## config.mk

```make
export PLATFORM = asap7
export DESIGN_NAME = ren_conv_wb_regs
export DESIGN_NICKNAME = d
export VERILOG_FILES = /design/src/rtl/ren_conv_pkg.sv /design/src/rtl/ren_conv_wb_decode.sv /design/src/rtl/ren_conv_wb_regs.sv
export SDC_FILE = /design/constraint.sdc
export NUM_CORES = 1
export LEC_CHECK = 0
export BUFFER_PORTS_ARGS = -buffer_cell BUFx2_ASAP7_75t_R
export CAP_MARGIN = 5
export CORE_ASPECT_RATIO = 0.75
export CORE_MARGIN = 2
export CORE_UTILIZATION = 50
export CORNER = BC
export CTS_BUF_LIST = BUFx4_ASAP7_75t_R BUFx8_ASAP7_75t_R
export DETAILED_ROUTE_END_ITERATION = 10
export PLACE_DENSITY = 0.89
export SYNTH_ARGS = -nofsm -noshare
export SYNTH_HDL_FRONTEND = slang
export SYNTH_SLANG_ARGS = --single-unit
export TNS_END_PERCENT = 50
```

## constraint.sdc

```tcl
# times in ps, capacitances in fF
create_clock -name wb_clk_i -period 219 [get_ports wb_clk_i]
set_input_delay 21.9 -clock wb_clk_i [delete_from_list [all_inputs] [get_ports wb_clk_i]]
set_output_delay 21.9 -clock wb_clk_i [all_outputs]
set_load 1 [all_outputs]
```

## src/rtl/ren_conv_pkg.sv

```systemverilog
// Shared definitions for the ren_conv Wishbone front-end: address map, register layout and FSM encoding.
package ren_conv_pkg;

  localparam logic [31:0] BASE_ADDR = 32'h3000_0000;
  localparam logic [5:0]  BASE_TAG  = BASE_ADDR[31:26];

  typedef enum logic [1:0] {
    RGN_REG  = 2'd0,
    RGN_IMG  = 2'd1,
    RGN_KERN = 2'd2,
    RGN_RES  = 2'd3
  } region_e;

  localparam logic [7:0] REG0_OFS = 8'h00;
  localparam logic [7:0] REG1_OFS = 8'h04;
  localparam logic [7:0] REG2_OFS = 8'h08;
  localparam logic [5:0] REG0_IDX = REG0_OFS[7:2];
  localparam logic [5:0] REG1_IDX = REG1_OFS[7:2];
  localparam logic [5:0] REG2_IDX = REG2_OFS[7:2];

  localparam int DONE_BIT   = 0;
  localparam int SOFT_BIT   = 1;
  localparam int START_BIT  = 2;
  localparam int IRQ_EN_BIT = 3;

  localparam int KERN_COLS_LSB = 0;  localparam int KERN_COLS_W = 3;
  localparam int COLS_LSB      = 8;  localparam int COLS_W      = 8;
  localparam int KERNS_LSB     = 16; localparam int KERNS_W     = 3;
  localparam int STRIDE_LSB    = 24; localparam int STRIDE_W    = 8;

  localparam int RCOLS_LSB = 0;  localparam int RCOLS_W = 8;
  localparam int SHIFT_LSB = 8;  localparam int SHIFT_W = 4;
  localparam int KAM_BIT   = 16;
  localparam int EMP_BIT   = 17;
  localparam int MASK_LSB  = 18; localparam int MASK_W  = 3;

  // Writable bits of each register; everything else reads back as 0.
  localparam logic [31:0] REG0_RW_BITS = 32'h0000_000E;
  localparam logic [31:0] REG1_MASK    = 32'hFF07_FF07;
  localparam logic [31:0] REG2_MASK    = 32'h001F_0FFF;

  typedef enum logic [1:0] {
    ST_IDLE    = 2'd0,
    ST_RD_WAIT = 2'd1,
    ST_ACK     = 2'd2
  } state_e;

  function automatic logic [31:0] apply_sel(input logic [31:0] cur, input logic [31:0] wdat,
                                            input logic [3:0] sel);
    logic [31:0] res;
    for (int b = 0; b < 4; b++) res[b*8 +: 8] = sel[b] ? wdat[b*8 +: 8] : cur[b*8 +: 8];
    return res;
  endfunction

endpackage

```

## src/rtl/ren_conv_wb_decode.sv

```systemverilog
// Combinational address decode: instance hit, region and word index from the Wishbone request.
module ren_conv_wb_decode
  import ren_conv_pkg::*;
#(
  parameter int INST_ID = 0
) (
  input  logic        cyc_i,
  input  logic        stb_i,
  input  logic [31:0] adr_i,
  output logic        hit_o,
  output region_e     region_o,
  output logic [5:0]  word_idx_o
);

  logic unused_adr;

  assign hit_o      = cyc_i & stb_i & (adr_i[31:26] == BASE_TAG) & (adr_i[25:24] == 2'(INST_ID));
  assign region_o   = region_e'(adr_i[9:8]);
  assign word_idx_o = adr_i[7:2];
  assign unused_adr = &{1'b0, adr_i[23:10], adr_i[1:0]};

endmodule

```

## src/rtl/ren_conv_wb_regs.sv

```systemverilog
// Wishbone B4 classic slave for one ren_conv instance: config/control registers, sticky done, memory forwarding.
// Ack one cycle after a write/REG read, two after a RES read; define REN_CONV_IRQ_EN to add irq_o and reg0[3].
module ren_conv_wb_regs
  import ren_conv_pkg::*;
#(
  parameter int INST_ID         = 0,
  parameter int IMG_ADDR_WIDTH  = 6,
  parameter int RSLT_ADDR_WIDTH = 6,
  parameter int RSLT_DWIDTH     = 8
) (
  input  logic                      wb_clk_i,
  input  logic                      wb_rst_i,
  input  logic                      wbs_stb_i,
  input  logic                      wbs_cyc_i,
  input  logic                      wbs_we_i,
  input  logic [3:0]                wbs_sel_i,
  input  logic [31:0]               wbs_dat_i,
  input  logic [31:0]               wbs_adr_i,
  output logic                      wbs_ack_o,
  output logic [31:0]               wbs_dat_o,
  output logic [IMG_ADDR_WIDTH-1:0] mem_addr_o,
  output logic [23:0]               mem_wdata_o,
  output logic                      img_we_o,
  output logic                      kern_we_o,
  output logic                      res_re_o,
  input  logic [RSLT_DWIDTH-1:0]    res_rdata_i,
  input  logic                      done_i,
`ifdef REN_CONV_IRQ_EN
  output logic                      irq_o,
`endif
  output logic                      start_o,
  output logic                      start_pulse_o,
  output logic                      soft_rst_o,
  output logic [2:0]                cfg_kern_cols_o,
  output logic [7:0]                cfg_cols_o,
  output logic [2:0]                cfg_kerns_o,
  output logic [7:0]                cfg_stride_o,
  output logic [7:0]                cfg_result_cols_o,
  output logic [3:0]                cfg_shift_o,
  output logic                      cfg_kern_addr_mode_o,
  output logic                      cfg_en_max_pool_o,
  output logic [2:0]                cfg_mask_o
);

`ifdef REN_CONV_IRQ_EN
  localparam logic [31:0] REG0_WMASK = REG0_RW_BITS;
`else
  localparam logic [31:0] REG0_WMASK = REG0_RW_BITS & ~(32'd1 << IRQ_EN_BIT);
`endif

  logic       hit;
  region_e    region;
  logic [5:0] word_idx;

  ren_conv_wb_decode #(.INST_ID(INST_ID)) u_decode (
    .cyc_i      (wbs_cyc_i),
    .stb_i      (wbs_stb_i),
    .adr_i      (wbs_adr_i),
    .hit_o      (hit),
    .region_o   (region),
    .word_idx_o (word_idx)
  );

  state_e      state_q, state_d;
  logic [31:0] dat_q, dat_d;
  logic [31:0] reg0_q, reg0_d, reg1_q, reg1_d, reg2_q, reg2_d;
  logic        done_q, done_d;
  logic        start_pulse_q, start_pulse_d;
  logic        done_clr;
  logic [31:0] reg_rdata;

  always_comb begin
    reg_rdata = '0;
    case (word_idx)
      REG0_IDX: begin
        reg_rdata           = reg0_q;
        reg_rdata[DONE_BIT] = done_q;
      end
      REG1_IDX: reg_rdata = reg1_q;
      REG2_IDX: reg_rdata = reg2_q;
      default:  reg_rdata = '0;
    endcase
  end

  always_comb begin
    state_d       = state_q;
    dat_d         = dat_q;
    reg0_d        = reg0_q;
    reg1_d        = reg1_q;
    reg2_d        = reg2_q;
    start_pulse_d = 1'b0;
    done_clr      = 1'b0;
    img_we_o      = 1'b0;
    kern_we_o     = 1'b0;
    res_re_o      = 1'b0;
    case (state_q)
      ST_IDLE: begin
        // Reset masks the request so a transaction overlapping reset leaves no side effects.
        if (hit && !wb_rst_i) begin
          if (wbs_we_i) begin
            state_d = ST_ACK;
            dat_d   = '0;
            case (region)
              RGN_REG: begin
                case (word_idx)
                  REG0_IDX: begin
                    reg0_d        = apply_sel(reg0_q, wbs_dat_i, wbs_sel_i) & REG0_WMASK;
                    start_pulse_d = reg0_d[START_BIT] & ~reg0_q[START_BIT];
                    done_clr      = reg0_d[SOFT_BIT] | start_pulse_d;
                  end
                  REG1_IDX: reg1_d = apply_sel(reg1_q, wbs_dat_i, wbs_sel_i) & REG1_MASK;
                  REG2_IDX: reg2_d = apply_sel(reg2_q, wbs_dat_i, wbs_sel_i) & REG2_MASK;
                  default: ;
                endcase
              end
              RGN_IMG:  img_we_o  = 1'b1;
              RGN_KERN: kern_we_o = 1'b1;
              default: ;
            endcase
          end else if (region == RGN_RES) begin
            state_d  = ST_RD_WAIT;
            res_re_o = 1'b1;
          end else begin
            state_d = ST_ACK;
            dat_d   = (region == RGN_REG) ? reg_rdata : '0;
          end
        end
      end
      ST_RD_WAIT: begin
        if (!wbs_cyc_i) begin
          state_d = ST_IDLE;
        end else begin
          state_d = ST_ACK;
          dat_d   = 32'(res_rdata_i);
        end
      end
      ST_ACK:  state_d = ST_IDLE;
      default: state_d = ST_IDLE;
    endcase
    // A clearing write wins over a coincident done pulse.
    done_d = done_clr ? 1'b0 : (done_i | done_q);
  end

  always_ff @(posedge wb_clk_i) begin
    if (wb_rst_i) begin
      state_q       <= ST_IDLE;
      dat_q         <= '0;
      reg0_q        <= '0;
      reg1_q        <= '0;
      reg2_q        <= '0;
      done_q        <= 1'b0;
      start_pulse_q <= 1'b0;
    end else begin
      state_q       <= state_d;
      dat_q         <= dat_d;
      reg0_q        <= reg0_d;
      reg1_q        <= reg1_d;
      reg2_q        <= reg2_d;
      done_q        <= done_d;
      start_pulse_q <= start_pulse_d;
    end
  end

`ifdef REN_CONV_IRQ_EN
  logic irq_q, irq_d;
  always_comb irq_d = done_d & reg0_d[IRQ_EN_BIT];
  always_ff @(posedge wb_clk_i) begin
    if (wb_rst_i) irq_q <= 1'b0;
    else          irq_q <= irq_d;
  end
  assign irq_o = irq_q;
`endif

  assign wbs_ack_o     = (state_q == ST_ACK);
  assign wbs_dat_o     = dat_q;
  assign mem_addr_o    = (region == RGN_RES) ? IMG_ADDR_WIDTH'(RSLT_ADDR_WIDTH'(word_idx))
                                             : IMG_ADDR_WIDTH'(word_idx);
  assign mem_wdata_o   = wbs_dat_i[23:0];
  assign start_o       = reg0_q[START_BIT];
  assign start_pulse_o = start_pulse_q;
  assign soft_rst_o    = reg0_q[SOFT_BIT] | wb_rst_i;

  assign cfg_kern_cols_o      = reg1_q[KERN_COLS_LSB +: KERN_COLS_W];
  assign cfg_cols_o           = reg1_q[COLS_LSB +: COLS_W];
  assign cfg_kerns_o          = reg1_q[KERNS_LSB +: KERNS_W];
  assign cfg_stride_o         = reg1_q[STRIDE_LSB +: STRIDE_W];
  assign cfg_result_cols_o    = reg2_q[RCOLS_LSB +: RCOLS_W];
  assign cfg_shift_o          = reg2_q[SHIFT_LSB +: SHIFT_W];
  assign cfg_kern_addr_mode_o = reg2_q[KAM_BIT];
  assign cfg_en_max_pool_o    = reg2_q[EMP_BIT];
  assign cfg_mask_o           = reg2_q[MASK_LSB +: MASK_W];

endmodule

```

# Word-level counts from Yosys, hierarchy flattened
# Cells that the tools add are included.
# W data, S select, Z words.
word_totals:
  ff_bits: 77
  inputBits: 82
op_classes:
  eq_ne: 11
  mux: 30
  bitwise_logic: 13
  n_reduce_logical: 18
op_table:
  columns: ["operator", "count"]
  rows:
  - ["$mux W32", 5]
  - ["$pmux W32 S3", 1]
  - ["$pmux W32 S2", 1]
  - ["$reduce_and A6 Y1", 7]
  - ["$mux W1", 17]
  - ["$mux W2", 4]
  - ["$eq A2 B2 Y1 const B", 3]
  - ["$eq A6 B1 Y1 const B", 1]
  - ["$eq A6 B2 Y1 const B", 1]
  - ["$eq A6 B4 Y1 const B", 1]
  - ["$logic_not A2 Y1", 3]
  - ["$logic_not A6 Y1", 1]
  - ["$not A1 Y1", 6]
  - ["$reduce_or A6 Y1", 1]
  - ["$reduce_and A5 Y1", 1]
  - ["$and A1 B1 Y1", 4]
  - ["$eq A2 B1 Y1 const B", 2]
  - ["$ne A2 B2 Y1 const B", 2]
  - ["$pmux W2 S2", 1]
  - ["$reduce_and A4 Y1", 1]
  - ["$mux W3", 1]
  - ["$ne A3 B3 Y1 const B", 1]
  - ["$or A1 B1 Y1", 3]
  - ["$reduce_bool A2 Y1", 1]
  - ["3 further kinds", 3]

# Depth between registers and ports, before layout
# Gate-level depths: netlist (run 1).
logic_depth:
  ltp_word: 9
  depth_mapped: 8
  ltp_nobuf: 5

# By module
# From an unflattened synthesis (run 1), not the netlist that was laid out.
unflattened:
  cells_unflattened: 489
  area_unflattened_um2: 60.157
modules_own_cells:
  columns: ["module", "n_inst", "cells_each", "area_each_um2", "seq_area_each_um2"]
  rows:
  - ["ren_conv_wb_regs", 1, 476, 59.093, 21.578]
  - ["ren_conv_wb_decode", 1, 13, 1.064, 0.000]

# Worst setup path before layout (run 1)
# No wires, ideal clock.
synth_timing:
  path_type: "register to register"
  start: "register state_q[1]"
  end: "register reg2_q[7]"
  setup_time_ps: 15.2
  arrival_ps: 189.1
  required_ps: 203.8
  setup_slack_ps: 14.7
  path_stages_with_launch: 9
  n_path_buf: 3
  period_less_slack_ps: 204.3
  cell_sequence: "DFFHQNx1 -> BUFx2 -> NAND2x1 -> OR4x1 -> OR5x1 -> BUFx6f -> BUFx12f -> NAND2x1 -> OA211x2"
synth_via:
  elab_chain_len: 2
synth_lines:
  columns: ["item", "line_no", "source"]
  rows:
  - ["start: declaration", "ren_conv_wb_regs.sv:64", "state_e state_q, state_d;"]
  - ["start signal: assignment", "ren_conv_wb_regs.sv:154", "state_q <= state_d;"]
  - ["$logic_not A2 Y1", "ren_conv_wb_regs.sv:96", "case (state_q)"]
  - ["$reduce_and A6 Y1 (no line)", null, null]
  - ["end signal: assignment", "ren_conv_wb_regs.sv:158", "reg2_q <= reg2_d;"]
  - ["end: declaration", "ren_conv_wb_regs.sv:66", "logic [31:0] reg0_q, reg0_d, reg1_q, reg1_d, reg2_q, reg2_d;"]
# No other way between the ends.
# A chain may end at the register's enable or synchronous reset.

# Final worst setup path (run 1)
layout_timing:
  start: "register state_q[0]"
  end: "output port img_we_o"
layout_via:
  elab_chain_len: 2
layout_lines:
  columns: ["item", "line_no", "source"]
  rows:
  - ["$logic_not A2 Y1", "ren_conv_wb_regs.sv:96", null]
  - ["$mux W1", "ren_conv_wb_regs.sv:96", null]
  - ["end: declaration", "ren_conv_wb_regs.sv:23", "output logic img_we_o,"]
# No other way between the ends.

==> results of run 1 <==
## where the power goes
part / internal (mW) / switching [mW]
logic: 0.0488 / 0.0481
registers: 0.507 / 0.000354
clock network: 0.149 / 0.184
total: 0.705 / 0.233
## final timing paths
| kind | startpoint | to | slack (ps) | cells after the start |
|---|---|---|---|---|
| worst max register to register | state_q[0]$_SDFFE_PP0P_ | reg2_q[10]$_SDFFE_PP0P_ | 14 | 6 |
| worst max-delay path | state_q[0]$_SDFFE_PP0P_ | img_we_o | 6 | 5 |
| worst min register to register | wbs_dat_o[11]$_SDFFE_PP0P_ | wbs_dat_o[11]$_SDFFE_PP0P_ | 36 | 1 |
| worst min-delay path | wbs_adr_i[29] | state_q[0]$_SDFFE_PP0P_ | 2 | 3 |
## area by class of cell
type | instances | area (sq um) | area share
Clock buffer | 11 | 1.268 | 0.01834
Clock inverter | 4 | 0.3208 | 0.004638
Inverter | 89 | 3.893 | 0.05629
Multi-Input combinational cell | 211 | 23.50 | 0.3399
Sequential cell | 74 | 21.58 | 0.3120
Tap cell | 64 | 1.866 | 0.02699
Tie cell | 3 | 0.1312 | 0.001898
Timing Repair Buffer | 218 | 16.59 | 0.2399
## flip-flops by register name (all words and copies together), names as in the netlist
signal	count
reg0_q	2
reg1_q	22
state_q	2
reg2_q	17
start_pulse_o	1
done_q	1
wbs_dat_o	29
## critical path, stage by stage (launching register included)
cell and delay [ps]:
DFFHQNx1 44, BUFx6f 19, AND2x2 19, AND4x2 29
AND3x1 18, BUFx2 14
## metrics by stage
| stage | hold WS, ps | power, mW | utilization | setup slack [ps] | area, sq um |
|---|---|---|---|---|---|
| 5_1_grt | 0.9433 | 0.9563 | 0.6707 | 0.1213 | 69.15 |
| 2_1_floorplan | 21.45 | 0.5753 | - | 14.66 | 54.18 |
| 4_1_cts | 1.864 | 0.9393 | 0.6698 | 0.4387 | 69.07 |
| 6_report | 2.442 | 0.9379 | 0.6707 | 6.010 | 69.15 |
| 3_3_place_gp | 35.28 | 0.6107 | 0.6308 | 7.502 | 65.04 |
| 3_5_place_dp | 35.50 | 0.6121 | 0.6308 | 4.991 | 65.04 |
## cells by family (layout without fill, tap and decap cells)
logic type             Yosys count  after routing
buffers and inverters          150            322
AOI/OAI and AO/OA              109            109
and+or+nand+nor                102            102
DFF                             74             74
other                            1              3
## Yosys cell counts (3+ instances only)
cell	number	area [sq um]
OA33x2	5	0.7290
AND4x1	6	0.6124
NOR2x1	6	0.5249
BUFx6f	3	0.4374
BUFx2	53	3.864
BUFx3	3	0.2624
AOI21x1	4	0.4666
INVx1	89	3.893
DFFHQNx1	74	21.58
AND3x1	11	0.9623
OR4x1	6	0.6124
AO21x1	15	1.312
NAND2x1	46	4.024
AO32x1	3	0.3499
AOI211x1	6	1.050
OR5x1	9	1.050
AND5x1	3	0.3499
AND2x2	6	0.5249
OA211x2	43	5.016
OAI22x1	22	3.208
OA22x2	7	1.021
## metal layers
metal | vias to the layer above | GRT usage
M1 | 1784 | -
M2 | 2297 | 0.1621
M3 | 374 | 0.1716
M4 | 128 | 0.04384
M5 | 0 | 0.03832
M6 | 0 | 0
M7 | - | 0
## repair_timing
| action | CTS | global route |
|---|---|---|
| endpoints found under the hold margin | 40 | 0 |
| resized for setup | 2 | 0 |
| pin swaps | 0 | 1 |
| hold buffers | 30 | 0 |
| endpoints found under the setup margin | 2 | 2 |
| setup buffers | 2 | 1 |
==> qor.csv, run 1 <==
metric,value,unit
cts_tree,done,
avgSynthCellArea,0.1241,sq um
synthSimpleGateAreaFrac,0.1809,
dp.cells,626,
m3_wirelength,689,microns
final_cell_mix,"BUFx2, INVx1, DFFHQNx1",
mostFrequentLayoutCell,BUFx2,
p_leak,44.08,nW
hp-class,input port to flip-flop,
ys_ff_latch,74,
synth_comb_area_leader,compound AO/OA/AOI/OAI gates,
die_y,13.01,microns
wl_m2,493,microns
grt_pass1_vias,4315,
arrival,191,ps
grt_pass1_wl,2257,microns
vias_per_cell,6.800,
fin_setup_tns,0,ps
outcome,finished clean,
synthCells,436,
synth_warnings,1,
instances_no_fill,674,
grt_max_degree,23,
grt_setup_unrepaired,no,
synth_top_flop_cell,DFFHQNx1,
drtAntennaViolNets,0,
num_vias,4583,
final_nets,688,
final.period_utilization,0.9726,
grt_overflow,0,
min_period,213.0,ps
drv_slew,0,
cp.required,197,ps
max_freq,4695,MHz
drtPass1Iterations,4,
clk_pin_slew,18,ps
peakVddDrop,4.097,mV
highest_layer,M5,
io_buffers,164,
io_pins,190,
clk_latency,47,ps
worstSetupStartpointType,flip-flop,
setup_violations,0,
drive_above_1_share,0.4967,
wl_m4,196,microns
std_cell_rows,32,
relSlewSlack,0.8027,
start_util,0.5246,
critical_path.max_fanout,12,
drc,0,
die_width,16.01,microns
htreeDepth,3,
synth_compound_area_frac,0.2534,
clock_sinks,74,
syn_area,54.09,sq um
clockRootBuffer,BUFx4,
critPathKind,flip-flop to primary output,
tightest_slew,63.14,ps
fin_skew,3.025,ps
place.gp.congestion,0.5770,
fp.dieArea,208.3,sq um
wire_per_inst,2.211,microns
coreArea,103.1,sq um
crit_path_end_kind,primary output,
num_antenna_cells,0,
drt_iter0_markers,109,
ys_seq_area_frac,0.3989,
hold_violations,0,
area_growth_syn_to_layout,27.84,%
ys_types,32,
postSynth.asyncResetShare,0,
clockBufferDepth,2,
synthAdderAreaFrac,0,
p_per_area,13560,nW/um^2
n_fill_cell,545,
wirelength,1490,microns
cts_buffers,9,
synth-xor-area-share,0,
track_usage,0.08503,
post-dp-hpwl,1204,microns
cap_viol_max_count,0,
(Power assumes the default switching activity.)
==> inputs of run 2 (changes only) <==
--- a/config.mk
+++ b/config.mk
@@ -7,7 +7,6 @@
 export LEC_CHECK = 0
 export BUFFER_PORTS_ARGS = -buffer_cell BUFx2_ASAP7_75t_R
 export CAP_MARGIN = 5
-export CORE_ASPECT_RATIO = 0.75
 export CORE_MARGIN = 2
 export CORE_UTILIZATION = 50
 export CORNER = BC
==> qor.csv, run 2 (synthesized netlist as in run 1, its figures left out) <==
metric,value,unit
outcome,finished clean,
grt_max_degree,29,
hold_depth,3,
setup_violations,0,
clk_latency,46,ps
crit_start,state_q[0]$_SDFFE_PP0P_,
fin_skew,2.466,ps
p_leak,44.37,nW
crit_path_end_kind,flip-flop,
clock_sinks,74,
m3_wirelength,634,microns
cap_viol_max_count,0,
min_period,212.9,ps
drtAntennaViolNets,0,
max_freq,4697,MHz
io_pins,190,
p_per_area,13570,nW/um^2
multi_input_area,23.52,sq um
mostFrequentLayoutCell,BUFx2,
n_fill_cell,522,
drive_above_1_share,0.4992,
clockRootBuffer,BUFx4,
hold_violations,0,
drt_iter0_markers,93,
vias_per_cell,6.663,
die_y,14.40,microns
fp.dieArea,207.4,sq um
peakVddDrop,6.086,mV
place.gp.congestion,0.5737,
min_from,wbs_adr_i[29],
relSlewSlack,0.7954,
std_cell_rows,37,
finalPower,0.9439,mW
htreeDepth,3,
cts_buffers,9,
wirelength,1494,microns
area_growth_syn_to_layout,28.62,%
hp-class,input port to flip-flop,
worstSetupStartpointType,flip-flop,
wl_m4,248,microns
r2r-start,state_q[0]$_SDFFE_PP0P_,
final_nets,688,
clk_pin_slew,17,ps
final.period_utilization,0.9721,
coreArea,103.0,sq um
wl_m2,496,microns
drtPass1Iterations,4,
tightest_slew,65.48,ps
cp.required,258,ps
critical_path.max_fanout,16,
seqCellArea,21.58,sq um
track_usage,0.08380,
highest_layer,M5,
grt_overflow,0,
post-dp-hpwl,1196,microns
num_antenna_cells,0,
r2r_slack,6,ps
die_width,14.40,microns
grt_pass1_vias,4200,
wire_per_inst,2.181,microns
cts_tree,done,
critPathKind,flip-flop to flip-flop,
drc,0,
arrival,252,ps
clockBufferDepth,2,
drv_slew,0,
start_util,0.5250,
largest_register_ffs,29,
grt_pass1_wl,2237,microns
grt_setup_unrepaired,no,
io_buffers,164,
crit_path_end,reg1_q[11]$_SDFFE_PP0P_,
r2r_cells,8,
final_cell_mix,"BUFx2, INVx1, DFFHQNx1",
r2r_end,reg1_q[11]$_SDFFE_PP0P_,
fin_setup_tns,0,ps
num_vias,4564,
==> run 2: area by class of cell <==
type	count	share of cell area
Multi-Input combinational cell	211	0.3380
Sequential cell	74	0.3101
Timing Repair Buffer	218	0.2393
Inverter	89	0.05595
Tap cell	74	0.03101
Clock buffer	14	0.02158
Clock inverter	2	0.002096
Tie cell	3	0.001886
==> run 2: worst max-delay path: stages (launching register included) <==
cell and delay [ps]:
DFFHQNx1 43, BUFx3 16, BUFx3 12, NAND2x1 11, OR4x1 32, OR5x1 36, BUFx6f 19, NAND2x1 10
OA211x2 20
==> run 2: worst min path at each step <==
stage	to	slack, ps
6_report	state_q[0]$_SDFFE_PP0P_	2
5_1_grt	state_q[0]$_SDFFE_PP0P_	0.7
4_1_cts	state_q[0]$_SDFFE_PP0P_	1
3_5_place_dp	wbs_dat_o[9]$_SDFFE_PP0P_	36
3_3_place_gp	wbs_dat_o[8]$_SDFFE_PP0P_	35
2_1_floorplan	start_pulse_o$_SDFF_PP0_	21
==> run 2: where the power goes <==
part,internal (mW),switching (mW)
combinational,0.0486,0.0475
sequential,0.508,0.000360
clock,0.165,0.174
total,0.722,0.222
==> run 2: through the flow <==
step                instance area, sq um  setup slack (ps)  utilization  hold slack (ps)  cells
finish                             69.58             6.116       0.6753            2.358    685
detailed placement                 65.30             7.150       0.6338            35.59    635
global placement                   65.30             9.098       0.6338            35.26    635
global route                       69.58            0.7698       0.6753           0.7288    685
CTS                                69.39           0.07308       0.6734            1.089    683
floorplan                          54.18             14.66            -            21.45    438
==> run 2: what timing repair did <==
action / CTS / global route
endpoints found under the hold margin: 41 / 0
gates resized for setup: 2 / 1
pin swaps: 0 / 1
setup buffers: 2 / 2
setup endpoints to repair: 2 / 2
hold buffers: 30 / 0
==> run 2: routing by layer <==
layer | GRT usage | vias up
M1 | - | 1785
M2 | 0.1637 | 2296
M3 | 0.1449 | 384
M4 | 0.06210 | 99
M5 | 0.04643 | 0
M6 | 0 | 0
M7 | 0 | -
==> inputs of run 3 (changes only) <==
==> constraint.sdc (replaced) <==
# times in ps, capacitances in fF
create_clock -name wb_clk_i -period 219 [get_ports wb_clk_i]
set_input_delay 10.95 -clock wb_clk_i [delete_from_list [all_inputs] [get_ports wb_clk_i]]
set_output_delay 10.95 -clock wb_clk_i [all_outputs]
set_load 1 [all_outputs]
==> qor.csv, run 3 (synthesized netlist as in run 1, its figures left out) <==
metric,value,unit
clk_latency,46,ps
post-dp-hpwl,1191,microns
htreeDepth,3,
io_buffers,164,
r2r-start,state_q[0]$_SDFFE_PP0P_,
intPower,0.7342,mW
pwr-share-comb,0.114,
cts_tree,done,
area_growth_syn_to_layout,32.29,%
grt_pass1_vias,4447,
critical_path.max_fanout,12,
clock_sinks,74,
switching_share,0.2422,
max_stage_delay,42,ps
track_usage,0.08937,
num_vias,4831,
worstSetupStartpointType,flip-flop,
die_y,14.40,microns
place.gp.congestion,0.5717,
min_from,wbs_sel_i[0],
worstPathCellList,"BUFx3, AND2x2, AND4x2, AND3x1, BUFx2",
arrival,199,ps
design_area,71.56,sq um
drt_iter0_markers,105,
num_antenna_cells,0,
setup_slack,8.711,ps
drtAntennaViolNets,0,
largest_register_ffs,29,
final.period_utilization,0.9602,
wirelength,1593,microns
crit_start,state_q[0]$_SDFFE_PP0P_,
power.share.sequential,0.524,
max_freq,4755,MHz
critPathKind,flip-flop to primary output,
mostFrequentLayoutCell,BUFx2,
drc,0,
pre_cts_slack,9.076,ps
relSlewSlack,0.7887,
grt_setup_unrepaired,no,
fin_skew,2.470,ps
peakVddDrop,6.310,mV
r2r_slack,17,ps
grt_max_degree,33,
p_leak,44.48,nW
drive_above_1_share,0.5218,
tightest_slew,67.62,ps
hp-class,input port to flip-flop,
std_cell_rows,37,
setup_violations,0,
fin_setup_tns,0,ps
n_fill_cell,502,
vias_per_cell,6.747,
min_period,210.3,ps
final_cell_mix,"BUFx2, INVx1, DFFHQNx1",
p_clk_frac,0.361,
wire_per_inst,2.225,microns
drtPass1Iterations,4,
final_nets,719,
hold_violations,0,
fp.dieArea,207.4,sq um
clockBufferDepth,2,
cap_viol_max_count,0,
grt_overflow,0,
multi_input_area,23.50,sq um
grt_pass1_wl,2386,microns
p_switching,0.2347,mW
p_per_area,13540,nW/um^2
clk_pin_slew,18,ps
io_pins,190,
cts_buffers,9,
die_width,14.40,microns
start_util,0.5250,
placed_area,64.69,sq um
cp.required,208,ps
seqCellArea,21.58,sq um
clockRootBuffer,BUFx4,
crit_slowest_cell,DFFHQNx1,
outcome,finished clean,
drv_slew,0,
crit_path_end_kind,primary output,
coreArea,103.0,sq um
==> run 3: cell count changes in the layout (fill, tap and decap cells not counted), sizes merged <==
| cell | before | now |
|---|---|---|
| INV | 91 | 93 |
| BUF | 232 | 261 |
==> run 3: repair_timing <==
item	CTS	global route
hold buffers	69	0
gates resized for setup	1	0
gates cloned	0	0
setup buffers	0	1
endpoints found under the hold margin	52	0
pin swaps	0	1
setup endpoints to repair	2	2
==> run 3: routing by layer <==
| metal | part of all wire | up-vias | track usage | wire (microns) |
|---|---|---|---|---|
| M3 | 0.45 | 395 | 0.1706 | 712 |
| M1 | - | 1847 | - | - |
| M6 | 0 | 0 | 0 | 0 |
| M2 | 0.34 | 2483 | 0.1727 | 537 |
| M4 | 0.15 | 106 | 0.05760 | 243 |
| M7 | 0 | - | 0 | 0 |
| M5 | 0.063 | 0 | 0.03876 | 101 |
==> run 3: stage by stage <==
stage	utilization	total power [mW]	hold slack (ps)	instances
6_report	0.6945	0.9690	3.023	716
5_1_grt	0.6945	0.9903	1.252	716
4_1_cts	0.6936	0.9704	0.6512	715
3_5_place_dp	0.6278	0.6102	21.92	630
3_3_place_gp	0.6278	0.6090	21.92	630
2_1_floorplan	-	0.5753	10.50	438
==> run 3: worst paths after layout <==
kind | to | cells after the start
worst max-delay path | kern_we_o | 5
worst max register to register | wbs_dat_o[18]$_SDFFE_PP0P_ | 5
worst min register to register | wbs_dat_o[24]$_SDFFE_PP0P_ | 1
worst min-delay path | start_pulse_o$_SDFF_PP0_ | 3
==> run 3: layout make-up <==
cell class                      count  area share
Inverter                           89     0.05440
Tap cell                           74     0.03015
Clock inverter                      4    0.004075
Sequential cell                    74      0.3015
Clock buffer                       12     0.02017
Tie cell                            3    0.001834
Multi-Input combinational cell    211      0.3284
Timing Repair Buffer              249      0.2594
==> run 3: power by group through the flow <==
| stage | Clock, mW | Sequential (mW) | Combinational [mW] |
|---|---|---|---|
| floorplan | 0 | 0.527 | 0.0483 |
| global placement | 0 | 0.527 | 0.0819 |
| detailed placement | 0 | 0.527 | 0.0832 |
| CTS | 0.352 | 0.508 | 0.110 |
| global route | 0.367 | 0.507 | 0.116 |
| finish | 0.350 | 0.508 | 0.111 |
==> run 3: critical path: cells and delay by family, from the launching register on <==
| kind | cells | cell delay [ps] |
|---|---|---|
| buffers and inverters | 2 | 39 |
| flip-flops | 1 | 42 |
| AND/OR/NAND/NOR | 3 | 70 |
